### src/rtl/count_decoder.sv
// count_decoder: multi-mode counter code monitor (binary/gray/ring/johnson).
// Build option: COUNT_DECODER_STRICT_STEP_EN makes a hold a bad step.
module count_decoder #(
    parameter int COUNT_WIDTH = 4,
    parameter int LOCK_THRESH = 2
) (
    input  logic                   clk,
    input  logic                   reset_,
    input  logic                   sync_,
    input  logic                   sample_valid_,
    input  logic [1:0]             count_type,
    input  logic                   count_dir,
    input  logic [COUNT_WIDTH-1:0] count_in,
    output logic [COUNT_WIDTH-1:0] bin_val,
    output logic                   bin_valid,
    output logic                   locked,
    output logic                   code_err,
    output logic                   step_err,
    output logic [7:0]             err_cnt
);

    localparam int W = COUNT_WIDTH;

    // Code types as carried on count_type.
    localparam logic [1:0] T_BIN  = 2'd0;
    localparam logic [1:0] T_GRAY = 2'd1;
    localparam logic [1:0] T_RING = 2'd2;
    localparam logic [1:0] T_JOHN = 2'd3;

    // Moduli are held one bit wider than the code so 2^W fits.
    localparam logic [W:0]   MOD_BIN  = {1'b1, {W{1'b0}}};
    localparam logic [W:0]   MOD_RING = (W + 1)'(W);
    localparam logic [W:0]   MOD_JOHN = (W + 1)'(2 * W);
    localparam logic [W-1:0] ONES     = '1;
    localparam logic [W-1:0] WM1      = W'(W - 1);
    localparam logic [3:0]   THRESH   = 4'(LOCK_THRESH);

`ifdef COUNT_DECODER_STRICT_STEP_EN
    // A stalled counter is treated as a fault.
    localparam bit HOLD_IS_BAD = 1'b1;
`else
    // A stalled counter is allowed (it may simply be disabled).
    localparam bit HOLD_IS_BAD = 1'b0;
`endif

    typedef enum logic [1:0] {
        ST_UNLOCKED = 2'd0,
        ST_ACQUIRE  = 2'd1,
        ST_LOCKED   = 2'd2
    } state_t;

    state_t         state;
    logic [W-1:0]   ref_idx;
    logic [1:0]     ref_type;
    logic [3:0]     good_cnt;

    logic [W-1:0]   pop;
    logic [W-1:0]   gray_bin;
    logic [W-1:0]   ring_idx;
    logic [W-1:0]   john_hi;
    logic [W-1:0]   john_lo;
    logic [W:0]     john_idx;

    logic           code_legal;
    logic [W:0]     idx_x;
    logic [W:0]     mod_m;
    logic [W:0]     diff_raw;
    logic [W:0]     diff;
    logic           is_hold;
    logic           step_ok;
    logic           type_chg;
    logic           do_resync;
    logic           in_acq;
    logic           in_lock;
    logic [3:0]     good_inc;
    logic [7:0]     err_inc;

    // Population count of the incoming code (ring/johnson legality and index).
    always_comb begin
        pop = '0;
        for (int i = 0; i < W; i++) begin
            pop = pop + {{(W-1){1'b0}}, count_in[i]};
        end
    end

    // Gray to binary: each bit is the XOR of itself and all bits above it.
    always_comb begin
        gray_bin = '0;
        for (int i = 0; i < W; i++) begin
            gray_bin[i] = ^(count_in >> i);
        end
    end

    // Ring index: the set bit at position p maps to W-1-p.
    always_comb begin
        ring_idx = '0;
        for (int i = 0; i < W; i++) begin
            if (count_in[i]) begin
                ring_idx = WM1 - W'(i);
            end
        end
    end

    // Johnson: legal shapes are ones packed against the MSB or the LSB.
    always_comb begin
        john_hi = ~(ONES >> pop);
        john_lo = ~(ONES << pop);
        if (count_in[W-1]) begin
            john_idx = {1'b0, pop};
        end else if (pop == '0) begin
            john_idx = '0;
        end else begin
            john_idx = MOD_JOHN - {1'b0, pop};
        end
    end

    // Select legality, index and modulus for the sampled code type.
    always_comb begin
        code_legal = 1'b1;
        idx_x      = {1'b0, count_in};
        mod_m      = MOD_BIN;
        unique case (count_type)
            T_BIN: begin
                idx_x = {1'b0, count_in};
                mod_m = MOD_BIN;
            end
            T_GRAY: begin
                idx_x = {1'b0, gray_bin};
                mod_m = MOD_BIN;
            end
            T_RING: begin
                code_legal = (pop == W'(1));
                idx_x      = {1'b0, ring_idx};
                mod_m      = MOD_RING;
            end
            T_JOHN: begin
                code_legal = (count_in == john_hi) ||
                             (count_in == john_lo);
                idx_x      = john_idx;
                mod_m      = MOD_JOHN;
            end
            default: begin
                code_legal = 1'b1;
            end
        endcase
    end

    // Step distance (idx - ref) mod M and its classification.
    always_comb begin
        diff_raw = idx_x + mod_m - {1'b0, ref_idx};
        if (diff_raw >= mod_m) begin
            diff = diff_raw - mod_m;
        end else begin
            diff = diff_raw;
        end
        is_hold = (diff == '0);
        // With M==2 a step of 1 is both up and down, so either dir passes.
        step_ok = is_hold ||
                  ((diff == (W + 1)'(1)) && count_dir) ||
                  ((diff == mod_m - (W + 1)'(1)) && !count_dir);
    end

    // Branch selection for the lock FSM on a legal sample.
    always_comb begin
        type_chg  = (count_type != ref_type);
        do_resync = (state == ST_UNLOCKED) || type_chg;
        in_acq    = (state == ST_ACQUIRE) && !type_chg;
        in_lock   = (state == ST_LOCKED) && !type_chg;
        good_inc  = good_cnt + 4'd1;
        err_inc   = (err_cnt == 8'hFF) ? err_cnt : err_cnt + 8'd1;
    end

    // Lock FSM with registered decode outputs, pulses and error counter.
    always_ff @(posedge clk or negedge reset_) begin
        if (!reset_) begin
            state     <= ST_UNLOCKED;
            ref_idx   <= '0;
            ref_type  <= T_BIN;
            good_cnt  <= '0;
            bin_val   <= '0;
            bin_valid <= 1'b0;
            locked    <= 1'b0;
            code_err  <= 1'b0;
            step_err  <= 1'b0;
            err_cnt   <= '0;
        end else begin
            bin_valid <= 1'b0;
            code_err  <= 1'b0;
            step_err  <= 1'b0;
            if (!sync_) begin
                state    <= ST_UNLOCKED;
                good_cnt <= '0;
                locked   <= 1'b0;
                err_cnt  <= '0;
            end else if (!sample_valid_) begin
                if (!code_legal) begin
                    state    <= ST_UNLOCKED;
                    good_cnt <= '0;
                    locked   <= 1'b0;
                    code_err <= 1'b1;
                    err_cnt  <= err_inc;
                end else begin
                    bin_valid <= 1'b1;
                    bin_val   <= idx_x[W-1:0];
                    ref_idx   <= idx_x[W-1:0];
                    ref_type  <= count_type;
                    unique case (1'b1)
                        do_resync: begin
                            state    <= ST_ACQUIRE;
                            good_cnt <= '0;
                            locked   <= 1'b0;
                        end
                        in_acq: begin
                            if (is_hold) begin
                                if (HOLD_IS_BAD) begin
                                    good_cnt <= '0;
                                end
                            end else if (step_ok) begin
                                good_cnt <= good_inc;
                                if (good_inc >= THRESH) begin
                                    state  <= ST_LOCKED;
                                    locked <= 1'b1;
                                end
                            end else begin
                                good_cnt <= '0;
                            end
                        end
                        in_lock: begin
                            if (!step_ok || (HOLD_IS_BAD && is_hold)) begin
                                state    <= ST_ACQUIRE;
                                good_cnt <= '0;
                                locked   <= 1'b0;
                                step_err <= 1'b1;
                                err_cnt  <= err_inc;
                            end
                        end
                        default: begin
                            state    <= ST_UNLOCKED;
                            good_cnt <= '0;
                            locked   <= 1'b0;
                        end
                    endcase
                end
            end
        end
    end

endmodule

### config.mk
export PLATFORM = asap7
export DESIGN_NAME = count_decoder
export DESIGN_NICKNAME = d
export VERILOG_FILES = /design/src/rtl/count_decoder.sv
export SDC_FILE = /design/constraint.sdc
export NUM_CORES = 1
export LEC_CHECK = 0
export BUFFER_PORTS_ARGS = -buffer_cell BUFx2_ASAP7_75t_R
export CAP_MARGIN = 25
export CORE_UTILIZATION = 59
export CORNER = WC
export CTS_CLUSTER_DIAMETER = 10
export CTS_CLUSTER_SIZE = 28
export DETAILED_ROUTE_END_ITERATION = 8
export PLACE_DENSITY = 0.82
export SYNTH_ARGS = -nofsm -noshare
export SYNTH_HDL_FRONTEND = slang
export SYNTH_SLANG_ARGS = --single-unit
### constraint.sdc
# times in ps, capacitances in fF
create_clock -name clk -period 1110 [get_ports clk]
set_clock_uncertainty 5 [all_clocks]
set_input_delay 222 -clock clk [delete_from_list [all_inputs] [get_ports clk]]
set_output_delay 222 -clock clk [all_outputs]
set_load 10 [all_outputs]
==> metrics.txt, run 1 <==
# TYPE chip_impl_metric gauge
chip_impl_info{name="cpLargestDelayFamily",value="compound AO/OA/AOI/OAI gates"} 1
chip_impl_metric{name="cts.repair.resized",unit=""} 0
chip_impl_info{name="rsz0062_at_grt",value="no"} 1
chip_impl_metric{name="floorplan.io_pins",unit=""} 27
chip_impl_metric{name="critPathArrivalTime",unit="ps"} 1052
chip_impl_info{name="synth-main-ff-cell",value="DFFASRHQNx1_ASAP7_75t_R"} 1
chip_impl_metric{name="gr-total-overflow",unit=""} 0
chip_impl_metric{name="netlist_instances",unit=""} 230
chip_impl_info{name="tritoncts",value="done"} 1
chip_impl_metric{name="cts-root-to-sink-buffers",unit=""} 2
chip_impl_info{name="cp_cell_sequence",value="BUFx2, INVx1, FAx1, XNOR2x2, AND3x1, OR4x1, INVx1, FAx1, INVx1, FAx1, AO21x1, AO22x1, AND3x1, OA211x2, AOI211x1, AOI21x1, OR3x1, OAI22x1"} 1
chip_impl_metric{name="pwr_density_cell",unit="nW/µm²"} 2070
chip_impl_metric{name="timing.critical_path.fanout_max",unit=""} 6
chip_impl_metric{name="setup-violations-final",unit=""} 0
chip_impl_metric{name="synth-seq-cells",unit=""} 23
chip_impl_metric{name="die_width",unit="µm"} 8.95
chip_impl_metric{name="post_drt_via_cell_ratio",unit=""} 6.68
chip_impl_metric{name="post_layout_nonfiller_instances",unit=""} 331
chip_impl_metric{name="routed_wl",unit="µm"} 499
chip_impl_metric{name="synth.cell_area",unit="µm²"} 28.5
chip_impl_metric{name="ys_seq_area_frac",unit=""} 0.306
chip_impl_info{name="status",value="finished clean"} 1
chip_impl_metric{name="yosys_warnings",unit=""} 1
chip_impl_metric{name="clk-insertion-delay-late",unit="ps"} 72
chip_impl_info{name="synthTopCellsByCount",value="INVx1_ASAP7_75t_R, DFFASRHQNx1_ASAP7_75t_R, AO21x1_ASAP7_75t_R"} 1
chip_impl_metric{name="grt_start_max_net_pins",unit=""} 24
chip_impl_metric{name="totalNegativeSetupSlack",unit="ps"} 0
chip_impl_info{name="cts.root.buffer_cell",value="BUFx2_ASAP7_75t_R"} 1
chip_impl_metric{name="gp_congestion",unit=""} 0.514
chip_impl_metric{name="die_area",unit="µm²"} 80.0
chip_impl_metric{name="cp_data_required_time",unit="ps"} 1145
chip_impl_info{name="ys_top_cells_by_area",value="DFFASRHQNx1_ASAP7_75t_R, AO21x1_ASAP7_75t_R, INVx1_ASAP7_75t_R"} 1
chip_impl_metric{name="layout-drive-gt1-share",unit=""} 0.292
chip_impl_metric{name="portBuffers",unit=""} 26
chip_impl_metric{name="final_core_util",unit=""} 0.699
chip_impl_metric{name="first_global_vias",unit=""} 2066
chip_impl_metric{name="ant_nets",unit=""} 0
chip_impl_metric{name="std_cell_rows",unit=""} 25
chip_impl_metric{name="wl_per_cell",unit="µm"} 1.51
chip_impl_metric{name="timing.max_cap.violations",unit=""} 0
chip_impl_metric{name="route.vias.total",unit=""} 2210
chip_impl_metric{name="core_area",unit="µm²"} 46.7
chip_impl_metric{name="post_synth.cell_area_avg",unit="µm²"} 0.124
chip_impl_metric{name="worst-slew-pin-transition",unit="ps"} 160
chip_impl_metric{name="multiInputGateArea",unit="µm²"} 16.8
chip_impl_metric{name="min_period_over_period",unit=""} 0.916
chip_impl_metric{name="ctsHoldBuffers",unit=""} 0
chip_impl_metric{name="route.detailed.drc",unit=""} 0
chip_impl_metric{name="antennaDiodeCount",unit=""} 0
chip_impl_metric{name="numClockSinks",unit=""} 23
chip_impl_metric{name="timing.final.hold_violations",unit=""} 0
chip_impl_metric{name="static-leakage-power",unit="nW"} 315
chip_impl_metric{name="finalNetCount",unit=""} 297
chip_impl_metric{name="dpl-instance-area",unit="µm²"} 32.3
chip_impl_info{name="post-synth-top-area-cell",value="DFFASRHQNx1_ASAP7_75t_R"} 1
chip_impl_metric{name="synth.top_cell.area_share",unit=""} 0.306
chip_impl_metric{name="initial_util",unit=""} 0.610
chip_impl_metric{name="hold_path_depth",unit=""} 1
chip_impl_info{name="crit_path_start_kind",value="input pin"} 1
chip_impl_metric{name="fillers",unit=""} 275
chip_impl_metric{name="postCtsSetupRepairBufs",unit=""} 0
chip_impl_metric{name="global_route_wire_length_before_repair",unit="µm"} 867
chip_impl_info{name="crit_path_end_kind",value="flip-flop"} 1
chip_impl_metric{name="timing_max_transition_violations_final",unit=""} 0
chip_impl_metric{name="worstRegToRegCells",unit=""} 16
chip_impl_metric{name="htree_levels",unit=""} 1
chip_impl_metric{name="setup_slack",unit="ps"} 93.3
chip_impl_metric{name="fin_crit",unit="ps"} 1017
chip_impl_metric{name="detailed_place_hpwl",unit="µm"} 393
chip_impl_metric{name="async_flop_share",unit=""} 1.00
chip_impl_metric{name="area.sequential",unit="µm²"} 8.72
chip_impl_metric{name="pre_cts_slack",unit="ps"} 12.7
chip_impl_metric{name="slew_headroom",unit=""} 0.501
chip_impl_metric{name="dpl.cell_count",unit=""} 327
chip_impl_metric{name="cts.clk_slew.worst_paths",unit="ps"} 61
chip_impl_metric{name="vdd_drop_max",unit="V"} 0.000541
chip_impl_metric{name="grtUsageTotal",unit=""} 0.0824
chip_impl_metric{name="cts_buffers",unit=""} 3
chip_impl_metric{name="worstPathBufferInverterCount",unit=""} 4
chip_impl_info{name="hold_path.class",value="flip-flop to flip-flop"} 1
chip_impl_metric{name="max_clock_freq",unit="GHz"} 0.984
chip_impl_metric{name="detail_route.first_pass.iterations",unit=""} 2
chip_impl_metric{name="crit_path_max_incr_delay",unit="ps"} 89
chip_impl_metric{name="final_cell_area",unit="µm²"} 32.6
chip_impl_info{name="worst_path_max_delay_cell",value="FAx1_ASAP7_75t_R"} 1
chip_impl_info{name="synthMostInstantiatedCell",value="INVx1_ASAP7_75t_R"} 1
chip_impl_metric{name="die_h",unit="µm"} 8.95
chip_impl_info{name="criticalPathCategory",value="input pin to flip-flop"} 1
chip_impl_metric{name="path_depth",unit=""} 18
chip_impl_metric{name="yosysUniqueCellTypes",unit=""} 35
chip_impl_metric{name="layout-area-overhead-vs-synth",unit="%"} 14.5
chip_impl_metric{name="first_iter_violations",unit=""} 32
power by group:
group / internal [mW] / leakage (nW) / total, mW / switching [mW]
Clock: 0.00287 / 3.77 / 0.00866 / 0.00579
Combinational: 0.0158 / 265 / 0.0403 / 0.0243
Sequential: 0.0160 / 46.2 / 0.0185 / 0.00244
Total: 0.0346 / 315 / 0.0674 / 0.0325
flip-flops by register name, summed over array words and instances, names as in the netlist:
| signal | count |
|---|---|
| bin_valid | 1 |
| code_err | 1 |
| err_cnt | 8 |
| good_cnt | 4 |
| locked | 1 |
| ref_idx | 4 |
| ref_type | 2 |
| state | 1 |
| step_err | 1 |
path summary, 6_finish.rpt:
kind,start,end,slack [ps]
hold reg to reg,err_cnt[3],err_cnt[3],88
min in group asynchronous,reset_,ref_idx[2],156
setup / recovery,count_in[0],err_cnt[3],93
max in group asynchronous,reset_,err_cnt[5],900
setup reg to reg,ref_idx[0],err_cnt[3],235
hold / removal,err_cnt[3],err_cnt[3],88
layout by cell type, fill, tap and decap left out, types with 6 or more instances in the layout:
cell type                instances
AND2x2_ASAP7_75t_R              10
AND3x1_ASAP7_75t_R              15
AO21x1_ASAP7_75t_R              19
BUFx2_ASAP7_75t_R               39
DFFASRHQNx1_ASAP7_75t_R         23
INVx1_ASAP7_75t_R               37
NAND2x1_ASAP7_75t_R             12
NOR2x1_ASAP7_75t_R              15
OA21x2_ASAP7_75t_R              12
OAI21x1_ASAP7_75t_R              9
OR2x2_ASAP7_75t_R                6
OR3x1_ASAP7_75t_R               12
TIEHIx1_ASAP7_75t_R             23
per-stage QoR:
stage / hold slack, ps / power (mW)
2_1_floorplan: 83.4 / 0.0530
3_3_place_gp: 87.1 / 0.0588
3_5_place_dp: 88.9 / 0.0592
4_1_cts: 87.2 / 0.0675
5_1_grt: 89.6 / 0.0699
6_report: 88.1 / 0.0674
kinds of logic after synthesis:
| family | after synthesis | share of synthesized area |
|---|---|---|
| flip-flops | 23 | 0.306 |
| adder cells (fa/ha/maj) | 4 | 0.0287 |
| buffers and inverters | 49 | 0.101 |
| other | 1 | 0.00154 |
| AO/OA/AOI/OAI | 68 | 0.279 |
| AND/OR/NAND/NOR | 79 | 0.249 |
| XOR/XNOR | 6 | 0.0343 |
layer usage:
metal / wire length (µm) / track usage / vias up
M1: - / - / 857
M2: 176 / 0.181 / 1207
M3: 257 / 0.175 / 128
M4: 48 / 0.0163 / 18
M5: 17 / 0.0269 / 0
M6: 0 / 0 / 0
M7: 0 / 0 / -
cell type report:
class | count | share of cell area
Clock buffer | 4 | 0.00894
Inverter | 38 | 0.0514
Multi-Input combinational cell | 157 | 0.516
Sequential cell | 23 | 0.267
Tap cell | 50 | 0.0447
Tie cell | 23 | 0.0308
Timing Repair Buffer | 36 | 0.0809
Power figures use the tool's default switching activity.
==> inputs of run 2 (changes only) <==
--- a/config.mk
+++ b/config.mk
@@ -7,12 +7,12 @@
 export LEC_CHECK = 0
 export BUFFER_PORTS_ARGS = -buffer_cell BUFx2_ASAP7_75t_R
 export CAP_MARGIN = 25
-export CORE_UTILIZATION = 59
+export CORE_UTILIZATION = 63
 export CORNER = WC
 export CTS_CLUSTER_DIAMETER = 10
 export CTS_CLUSTER_SIZE = 28
 export DETAILED_ROUTE_END_ITERATION = 8
-export PLACE_DENSITY = 0.82
+export PLACE_DENSITY = 0.87
 export SYNTH_ARGS = -nofsm -noshare
 export SYNTH_HDL_FRONTEND = slang
 export SYNTH_SLANG_ARGS = --single-unit
==> constraint.sdc (replaced) <==
# times in ps, capacitances in fF
create_clock -name clk -period 1305 [get_ports clk]
set_clock_uncertainty 5 [all_clocks]
set_input_delay 261 -clock clk [delete_from_list [all_inputs] [get_ports clk]]
set_output_delay 261 -clock clk [all_outputs]
set_load 10 [all_outputs]
==> metrics.txt, run 2 (same netlist as run 1, synthesis figures left out) <==
# TYPE chip_impl_metric gauge
chip_impl_info{name="timing.rr.start",value="ref_idx[1]"} 1
chip_impl_metric{name="setup-violations-final",unit=""} 0
chip_impl_metric{name="antennaDiodeCount",unit=""} 0
chip_impl_info{name="most_flop_heavy_register",value="err_cnt"} 1
chip_impl_metric{name="setup_slack",unit="ps"} 184
chip_impl_info{name="worst_path_max_delay_cell",value="FAx1_ASAP7_75t_R"} 1
chip_impl_metric{name="totalNegativeSetupSlack",unit="ps"} 0
chip_impl_metric{name="area.sequential",unit="µm²"} 8.72
chip_impl_metric{name="wl_per_cell",unit="µm"} 1.54
chip_impl_info{name="status",value="finished clean"} 1
chip_impl_metric{name="timing.max_cap.violations",unit=""} 0
chip_impl_info{name="largest_registers",value="err_cnt: 8 flops, good_cnt: 4 flops, ref_idx: 4 flops"} 1
chip_impl_metric{name="first_global_vias",unit=""} 1904
chip_impl_metric{name="timing.final.hold_violations",unit=""} 0
chip_impl_metric{name="die_width",unit="µm"} 8.72
chip_impl_metric{name="multiInputGateArea",unit="µm²"} 16.8
chip_impl_metric{name="worstRegToRegCells",unit=""} 15
chip_impl_metric{name="post_layout_nonfiller_instances",unit=""} 319
chip_impl_metric{name="pre_cts_slack",unit="ps"} 102
chip_impl_metric{name="critPathArrivalTime",unit="ps"} 1164
chip_impl_metric{name="pwr_density_cell",unit="nW/µm²"} 1760
chip_impl_info{name="cp_cell_sequence",value="BUFx2, INVx1, AO21x1, AO22x1, AO22x1, AO22x1, FAx1, INVx1, FAx1, INVx1, FAx1, AO21x1, AO22x1, AND3x1, OA211x2, AOI211x1, AO21x1, AND4x2, AO21x1"} 1
chip_impl_metric{name="postCtsSetupRepairBufs",unit=""} 0
chip_impl_metric{name="timing_max_transition_violations_final",unit=""} 0
chip_impl_metric{name="cts_buffers",unit=""} 3
chip_impl_info{name="layout.cells.most_common",value="INVx1_ASAP7_75t_R"} 1
chip_impl_info{name="worstHoldStart",value="err_cnt[3]"} 1
chip_impl_metric{name="dpl-instance-area",unit="µm²"} 31.5
chip_impl_metric{name="seq_power_share",unit=""} 0.280
chip_impl_metric{name="timing.critical_path.fanout_max",unit=""} 11
chip_impl_metric{name="core_area",unit="µm²"} 43.4
chip_impl_metric{name="final_cell_area",unit="µm²"} 31.8
chip_impl_metric{name="fillers",unit=""} 262
chip_impl_metric{name="grtUsageTotal",unit=""} 0.0817
chip_impl_info{name="rsz0062_at_grt",value="no"} 1
chip_impl_metric{name="crit_path_max_incr_delay",unit="ps"} 103
chip_impl_metric{name="clk-insertion-delay-late",unit="ps"} 75
chip_impl_metric{name="floorplan.io_pins",unit=""} 27
chip_impl_info{name="cts.root.buffer_cell",value="BUFx2_ASAP7_75t_R"} 1
chip_impl_metric{name="detail_route.first_pass.iterations",unit=""} 4
chip_impl_metric{name="post_drt_via_cell_ratio",unit=""} 6.59
chip_impl_info{name="crit_path_end_kind",value="flip-flop"} 1
chip_impl_metric{name="dpl.cell_count",unit=""} 315
chip_impl_metric{name="cp_data_required_time",unit="ps"} 1348
chip_impl_metric{name="initial_util",unit=""} 0.656
chip_impl_metric{name="std_cell_rows",unit=""} 24
chip_impl_metric{name="min_period_over_period",unit=""} 0.859
chip_impl_metric{name="worst-slew-pin-transition",unit="ps"} 157
chip_impl_metric{name="first_iter_violations",unit=""} 56
chip_impl_metric{name="global_route_wire_length_before_repair",unit="µm"} 828
chip_impl_info{name="hold_end",value="err_cnt[3]"} 1
chip_impl_metric{name="die_area",unit="µm²"} 76.1
chip_impl_metric{name="ctsHoldBuffers",unit=""} 0
chip_impl_metric{name="cts-root-to-sink-buffers",unit=""} 2
chip_impl_metric{name="slew_headroom",unit=""} 0.511
chip_impl_metric{name="max_clock_freq",unit="GHz"} 0.892
chip_impl_metric{name="route.vias.total",unit=""} 2101
chip_impl_metric{name="die_h",unit="µm"} 8.72
chip_impl_metric{name="intPower",unit="µW"} 27.9
chip_impl_metric{name="routed_wl",unit="µm"} 491
chip_impl_metric{name="finalNetCount",unit=""} 287
chip_impl_metric{name="static-leakage-power",unit="nW"} 305
chip_impl_metric{name="pwr-share-comb",unit=""} 0.586
chip_impl_metric{name="gp_congestion",unit=""} 0.510
chip_impl_info{name="tritoncts",value="done"} 1
chip_impl_metric{name="cts.clk_slew.worst_paths",unit="ps"} 64
chip_impl_metric{name="htree_levels",unit=""} 1
chip_impl_metric{name="fin_crit",unit="ps"} 1121
chip_impl_metric{name="vdd_drop_max",unit="V"} 0.000436
chip_impl_metric{name="route.detailed.drc",unit=""} 0
chip_impl_info{name="criticalPathCategory",value="input pin to flip-flop"} 1
chip_impl_metric{name="layout-area-overhead-vs-synth",unit="%"} 11.8
chip_impl_metric{name="portBuffers",unit=""} 26
chip_impl_metric{name="largest_register_ffs",unit=""} 8
chip_impl_metric{name="worstPathBufferInverterCount",unit=""} 4
chip_impl_metric{name="layout-drive-gt1-share",unit=""} 0.266
chip_impl_metric{name="cts.repair.resized",unit=""} 0
chip_impl_metric{name="netSwitchingFraction",unit=""} 0.495
chip_impl_info{name="hold_path.class",value="flip-flop to flip-flop"} 1
chip_impl_info{name="worst_r2r_endpoint",value="state[0]"} 1
chip_impl_metric{name="ant_nets",unit=""} 0
chip_impl_info{name="cpLargestDelayFamily",value="compound AO/OA/AOI/OAI gates"} 1
chip_impl_metric{name="power.clock.fraction",unit=""} 0.134
chip_impl_metric{name="numClockSinks",unit=""} 23
chip_impl_metric{name="detailed_place_hpwl",unit="µm"} 393
chip_impl_metric{name="r2r_setup_slk",unit="ps"} 378
chip_impl_info{name="layout.cells.most_common_list",value="INVx1_ASAP7_75t_R, BUFx2_ASAP7_75t_R, DFFASRHQNx1_ASAP7_75t_R, TIEHIx1_ASAP7_75t_R, AO21x1_ASAP7_75t_R"} 1
chip_impl_info{name="crit_path_start_kind",value="input pin"} 1
chip_impl_metric{name="hold_path_depth",unit=""} 1
chip_impl_metric{name="power.switching",unit="µW"} 27.6
chip_impl_metric{name="final_core_util",unit=""} 0.734
chip_impl_metric{name="grt_start_max_net_pins",unit=""} 24
chip_impl_metric{name="gr-total-overflow",unit=""} 0
==> run 2: worst max path at each step <==
stage / cells after the start / start / slack (ps) / endpoint
after floorplan: 19 / count_in[1] / 187 / err_cnt[3]
after global placement: 19 / count_in[3] / 118 / err_cnt[0]
after detailed placement: 19 / count_in[3] / 102 / err_cnt[0]
after CTS: 19 / count_in[3] / 187 / err_cnt[0]
after global routing: 19 / count_in[3] / 153 / locked
final: 19 / count_in[3] / 184 / err_cnt[0]
==> run 2: power groups by stage <==
| stage | combinational (mW) | sequential (mW) | clock [mW] |
|---|---|---|---|
| final | 0.0327 | 0.0157 | 0.00748 |
| after global routing | 0.0340 | 0.0158 | 0.00809 |
| after CTS | 0.0327 | 0.0157 | 0.00766 |
| after detailed placement | 0.0327 | 0.0160 | 0 |
| after global placement | 0.0323 | 0.0160 | 0 |
| after floorplan | 0.0294 | 0.0157 | 0 |
==> run 2: cell type report <==
class,instances,share of cell area
multi-input combinational,157,0.529
tap,48,0.0440
sequential,23,0.274
timing repair buffer,26,0.0596
clock inverter,1,0.00275
tie,23,0.0316
inverter,38,0.0527
clock buffer,3,0.00687
==> run 2: metal layers <==
| metal | track usage | vias to the layer above | wire (µm) |
|---|---|---|---|
| M1 | - | 836 | - |
| M2 | 0.179 | 1124 | 174 |
| M3 | 0.173 | 127 | 254 |
| M4 | 0.0193 | 14 | 49 |
| M5 | 0.0241 | 0 | 13 |
| M6 | 0 | 0 | 0 |
| M7 | 0 | - | 0 |
==> run 2: per-stage QoR <==
stage / hold slack [ps] / power [mW]
2_1_floorplan: 83.4 / 0.0452
3_3_place_gp: 88.3 / 0.0483
3_5_place_dp: 89.8 / 0.0487
4_1_cts: 87.2 / 0.0561
5_1_grt: 92.7 / 0.0580
6_report: 87.3 / 0.0559
